<file path="src/rtl/peripheral_apb4_initiator.sv">
// APB4 initiator: turns valid/ready commands into single APB4 transfers and returns a response.
// Optional ACCESS-phase timeout abort is enabled with PERIPHERAL_APB4_INITIATOR_TIMEOUT_EN.
module peripheral_apb4_initiator #(
  parameter int PADDR_SIZE     = 4,
  parameter int PDATA_SIZE     = 8,
  parameter int TIMEOUT_CYCLES = 16
) (
  input  logic                    PCLK,
  input  logic                    PRESETn,
  input  logic                    req_valid,
  output logic                    req_ready,
  input  logic                    req_write,
  input  logic [PADDR_SIZE-1:0]   req_addr,
  input  logic [PDATA_SIZE-1:0]   req_wdata,
  input  logic [PDATA_SIZE/8-1:0] req_strb,
  output logic                    rsp_valid,
  input  logic                    rsp_ready,
  output logic [PDATA_SIZE-1:0]   rsp_rdata,
  output logic                    rsp_err,
  output logic                    rsp_timeout,
  output logic                    PSEL,
  output logic                    PENABLE,
  output logic [PADDR_SIZE-1:0]   PADDR,
  output logic                    PWRITE,
  output logic [PDATA_SIZE-1:0]   PWDATA,
  output logic [PDATA_SIZE/8-1:0] PSTRB,
  input  logic [PDATA_SIZE-1:0]   PRDATA,
  input  logic                    PREADY,
  input  logic                    PSLVERR
);

  localparam int STRB_SIZE = PDATA_SIZE/8;

  typedef enum logic [1:0] {
    IDLE   = 2'd0,
    SETUP  = 2'd1,
    ACCESS = 2'd2,
    RESP   = 2'd3
  } state_t;

  state_t state_r;

`ifdef PERIPHERAL_APB4_INITIATOR_TIMEOUT_EN
  localparam int CNT_W = $clog2(TIMEOUT_CYCLES+1);
  // The abort fires on the ACCESS cycle whose increment would reach TIMEOUT_CYCLES.
  localparam logic [CNT_W-1:0] CNT_LAST = CNT_W'(TIMEOUT_CYCLES-1);

  logic [CNT_W-1:0] tmo_cnt_r;
  logic             rsp_timeout_r;

  assign rsp_timeout = rsp_timeout_r;
`else
  assign rsp_timeout = 1'b0;
`endif

  // Transfer sequencer: FSM state plus all registered APB and response outputs.
  always_ff @(posedge PCLK or negedge PRESETn) begin
    if (!PRESETn) begin
      state_r   <= IDLE;
      req_ready <= 1'b1;
      PSEL      <= 1'b0;
      PENABLE   <= 1'b0;
      PADDR     <= {PADDR_SIZE{1'b0}};
      PWRITE    <= 1'b0;
      PWDATA    <= {PDATA_SIZE{1'b0}};
      PSTRB     <= {STRB_SIZE{1'b0}};
      rsp_valid <= 1'b0;
      rsp_rdata <= {PDATA_SIZE{1'b0}};
      rsp_err   <= 1'b0;
`ifdef PERIPHERAL_APB4_INITIATOR_TIMEOUT_EN
      tmo_cnt_r     <= {CNT_W{1'b0}};
      rsp_timeout_r <= 1'b0;
`endif
    end else begin
      case (state_r)
        IDLE: begin
          if (req_valid) begin
            state_r   <= SETUP;
            req_ready <= 1'b0;
            PSEL      <= 1'b1;
            PENABLE   <= 1'b0;
            PADDR     <= req_addr;
            PWRITE    <= req_write;
            PWDATA    <= req_wdata;
            PSTRB     <= req_write ? req_strb : {STRB_SIZE{1'b0}};
          end else begin
            state_r   <= IDLE;
            req_ready <= 1'b1;
          end
        end
        SETUP: begin
          state_r <= ACCESS;
          PENABLE <= 1'b1;
`ifdef PERIPHERAL_APB4_INITIATOR_TIMEOUT_EN
          tmo_cnt_r <= {CNT_W{1'b0}};
`endif
        end
        ACCESS: begin
          if (PREADY) begin
            state_r   <= RESP;
            PSEL      <= 1'b0;
            PENABLE   <= 1'b0;
            rsp_valid <= 1'b1;
            rsp_rdata <= PWRITE ? {PDATA_SIZE{1'b0}} : PRDATA;
            rsp_err   <= PSLVERR;
`ifdef PERIPHERAL_APB4_INITIATOR_TIMEOUT_EN
            rsp_timeout_r <= 1'b0;
`endif
          end
`ifdef PERIPHERAL_APB4_INITIATOR_TIMEOUT_EN
          else if (tmo_cnt_r == CNT_LAST) begin
            state_r       <= RESP;
            PSEL          <= 1'b0;
            PENABLE       <= 1'b0;
            rsp_valid     <= 1'b1;
            rsp_rdata     <= {PDATA_SIZE{1'b0}};
            rsp_err       <= 1'b1;
            rsp_timeout_r <= 1'b1;
          end else begin
            tmo_cnt_r <= tmo_cnt_r + CNT_W'(1);
          end
`else
          else begin
            state_r <= ACCESS;
          end
`endif
        end
        RESP: begin
          if (rsp_ready) begin
            state_r   <= IDLE;
            rsp_valid <= 1'b0;
            req_ready <= 1'b1;
          end else begin
            state_r <= RESP;
          end
        end
        default: begin
          state_r   <= IDLE;
          req_ready <= 1'b1;
          PSEL      <= 1'b0;
          PENABLE   <= 1'b0;
          rsp_valid <= 1'b0;
        end
      endcase
    end
  end

endmodule

</file>
<file path="config.mk">
export PLATFORM = ihp-sg13g2
export DESIGN_NAME = peripheral_apb4_initiator
export DESIGN_NICKNAME = d
export VERILOG_FILES = /design/src/rtl/peripheral_apb4_initiator.sv
export SDC_FILE = /design/constraint.sdc
export NUM_CORES = 1
export LEC_CHECK = 0
export BUFFER_PORTS_ARGS = -buffer_cell sg13g2_buf_2
export CAP_MARGIN = 40
export CORE_MARGIN = 20
export CORE_UTILIZATION = 25
export CTS_BUF_LIST = sg13g2_buf_2 sg13g2_buf_4 sg13g2_buf_8
export DETAILED_ROUTE_END_ITERATION = 12
export PLACE_DENSITY = 0.42
export SYNTH_ARGS = -nofsm -noshare
export SYNTH_HDL_FRONTEND = slang
export SYNTH_SLANG_ARGS = --single-unit
</file>
<file path="constraint.sdc">
create_clock -name PCLK -period 0.98 [get_ports PCLK]
set_input_delay 0.196 -clock PCLK [delete_from_list [all_inputs] [get_ports PCLK]]
set_output_delay 0.196 -clock PCLK [all_outputs]
set_load 0.02 [all_outputs]
</file>
Word level (Yosys, flattened, before mapping). Index checks and enable logic that the tools add are counted. Widths: inputs -> output; s select.

Input port bits: 28. Word-level logic and storage cells: 45. Output and inout port bits: 28. Flip-flop bits (word level): 29.

Equal/unequal tests: 6. Mux-type cells: 17. Reduce and logical (&&, ||, !) cells: 11.

Operators with widths (number): $mux 1 (10); $reduce_and 3->1 (3); $mux 8 (1); $pmux 2 s4 (1); $ne 2x2->1 const B (3); $pmux 1 s2 (3); $reduce_and 2->1 (3); $reduce_bool 2->1 (3); $eq 2x2->1 const B (2); $pmux 1 s3 (1); $reduce_bool 3->1 (1); $eq 2x1->1 const B (1); $logic_not 2->1 (1); $mux 2 (1).

Longest topological paths before layout.
Depth in word-level cells: 3. Mapped depth: 6. Depth with buffers taken out: 3.

Least setup slack after synthesis. Ideal clock, no wire load.

Path type: register to register. Start point: reg state_r[0]. End point: reg PADDR[0]. Library setup time: 119 ps. Data arrival time: 702 ps. Buffers on the path: 2. Clock period less this slack: 821 ps. Stages on the path, launching flop included: 6. Data required time: 861 ps. Path slack: 159 ps. Cells stage by stage: dfrbpq_1 > buf_16 > nor2_2 > nand2_2 > buf_8 > mux2_1.

Word-level cells in the longest chain between the ends: 2.

Ends and longest elaborated chain: from (decl) (RTL line 41) `state_t state_r;`; from (signal assigned) (RTL line 59) `state_r <= IDLE;`; from (signal assigned) (RTL line 78) `state_r <= SETUP;`; from (signal assigned) (RTL line 87) `state_r <= IDLE;`; $logic_not 2->1 (RTL line 75) `case (state_r)`; $reduce_and 2->1 (no source line); to (signal assigned) (RTL line 63) `PADDR <= {PADDR_SIZE{1'b0}};`; to (signal assigned) (RTL line 82) `PADDR <= req_addr;`; to (decl) (RTL line 23) `output logic [PADDR_SIZE-1:0] PADDR,`.

No other way between the ends. A chain may end at the register's enable or synchronous reset.

Final worst setup path.
Start point: reg PWRITE. End point: out PWRITE.

RTL lines: from (decl) (RTL line 24) `output logic PWRITE,`; from (signal assigned) (RTL line 83) `PWRITE <= req_write;`.

No word-level cell between the ends.

==> out/qor.csv <==
metric,value,unit
ir_drop,5.98,mV
finClkSkew,0.00286,ns
stdcell_count,173,
dp_hpwl,3.99,mm
power_density,1570,nW/um2
cts_buffers,9,
yosys.area_share.simple,9.40,%
path_max_fanout,7,
cts_buffer_depth,2,
max_slew_margin,93.3,%
final-hold-violation-count,0,
synthDistinctLibCells,21,
grt_start_max_net_pins,9,
drtAntennaViolNets,0,
ys_seq_elements,29,
layout-drive-gt1-share,43.9,%
routedWlPerCell,28.0,um
clk_latency,0.22,ns
drt-initial-drc-count,29,
die_y,135,um
rsz0062_at_grt,no,
core,8620,um2
layout_common_cells,"56 x buf_2, 29 x dfrbpq_1, 13 x o21ai_1, 10 x mux2_1, 10 x buf_4",
postSynthAreaPerCell,23.0,um2
critPathCaptureType,output port,
fp-row-count,24,
syn2layout_area_growth,28.7,%
layout_min_cycle_time,0.890,ns
status,completed,
die_width,135,um
setup_viol,0,
postCtsSetupRepairBufs,0,
synth_compound_area_share,8.21,%
start_kind,flop,
portBuffers,54,
dp_cells,161,
root_buffer,buf_4,
final_common_cell,buf_2,
timing.final.crit_share,90.9,%
syn_nets,127,
start_util,26.4,%
dr.pass1.iters,4,
grt_pass1_wl,7.18,mm
drv_fanout,0,
drc,0,
antenna_found_initial,0,
ys_warn_count,1,
arrival,0.69,ns
die-area,18300,um2
max_slew.worst_pin.slew,0.169,ns
grt_pass1_vias,996,
ys_seq_area_share,62.4,%
synth_comb_area_leader,multiplexers,
final_nets,200,
cts_tree,done,
numClockSinks,29,
cap_violations,0,
crit_required,0.78,ns
ios,56,
synthMuxAreaShare,12.4,%
cts.repair.resized,0,
critPathKind,flop to output port,
htree_levels,3,
tap_cells,0,
clkTransAtPathRegs,0.04,ns
wirelength,4.84,mm
syn-cell-area,2280,um2
slew_violations,0,
hp-class,input pin to flop,
grt_overflow_total,0,
grt.total_usage,3.89,%
num_vias,882,
gp_congestion,0.498,
cts_hold_buf,0,
synth-xor-area-share,0,%
timing.fmax,1.12,GHz
total_leakage_power,369,nW
via_per_inst,5.10,
totalNegativeSetupSlack,0,ns
syn_inst,99,
antenna_cells,0,
-- Yosys cell counts --
cell	number	area, um2
dfrbpq_1	29	1420
o21ai_1	13	118
mux2_1	10	181
nand2b_1	9	81.6
nand2_1	8	58.1
a21oi_1	5	45.4
mux2_2	5	99.8
inv_1	4	21.8
and2_1	2	18.1
buf_16	2	90.7
nand3b_1	2	25.4
a21o_1	1	12.7
a22oi_1	1	10.8
buf_1	1	7.26
buf_2	1	9.07
buf_4	1	14.5
buf_8	1	23.6
nand2_2	1	10.9
nor2_2	1	10.9
nor2b_1	1	9.07
tielo	1	7.26
-- state kept, by name, indices dropped and copies added, names as in the netlist --
signal     flops
PWDATA         8
rsp_rdata      8
PADDR          4
state_r        2
PENABLE        1
PSEL           1
PSTRB          1
PWRITE         1
req_ready      1
rsp_err        1
rsp_valid      1
-- area by class of cell --
class / count / area [um2]
clock buffer: 9 / 131
clock inverter: 3 / 16.3
fill: 583 / 5690
inverter: 4 / 21.8
multi-input combinational: 59 / 682
sequential: 29 / 1420
tie: 1 / 7.26
timing repair buffer: 68 / 651
-- worst paths after layout --
check	from	end	slack, ns	depth (start not counted)
max	PWRITE	PWRITE	0.09	2
min	PRDATA[5]	rsp_rdata[5]	0.15	3
max reg2reg	state_r[0]	PWRITE	0.11	4
min reg2reg	rsp_rdata[0]	rsp_rdata[0]	0.29	2
max in group asynchronous	PRESETn	state_r[1]	0.56	3
min in group asynchronous	PRESETn	PADDR[0]	0.18	1
-- power by group --
part | switching (mW) | total, mW | internal, mW
combinational | 0.724 | 1.42 | 0.695
sequential | 0.199 | 2.56 | 2.36
clock | 0.287 | 0.631 | 0.344
total | 1.21 | 4.61 | 3.40
-- worst max-delay path: stages, from the launching register on --
cell and delay [ns]:
dfrbpq_1 0.20, buf_1 0.14, buf_2 0.13
-- logic make-up after synthesis --
logic type / count (synthesis)
buffers and inverters: 10
multiplexers: 15
AND/OR/NAND/NOR: 24
AO/OA/AOI/OAI: 20
other: 1
flip-flops: 29
-- routing by layer --
layer | vias to the layer above | track usage, % | wire length, um
Metal3 | 5 | 5.04 | 1690
Metal2 | 372 | 11.3 | 3130
Metal5 | - | 0 | 0
Metal1 | 505 | - | -
Metal4 | 0 | 0 | 18
-- through the flow --
stage | power (mW) | setup WS, ns | util, % | hold WS, ns | area [um2]
2_1_floorplan | 3.56 | 0.159 | - | 0.274 | 2280
3_3_place_gp | 4.03 | 0.120 | 32.3 | 0.278 | 2780
3_5_place_dp | 4.05 | 0.0968 | 32.3 | 0.281 | 2780
4_1_cts | 4.69 | 0.0562 | 34.0 | 0.138 | 2930
5_1_grt | 4.87 | 0.00659 | 34.0 | 0.127 | 2930
6_report | 4.61 | 0.0897 | 34.0 | 0.149 | 2930
(Power assumes the default switching activity.)
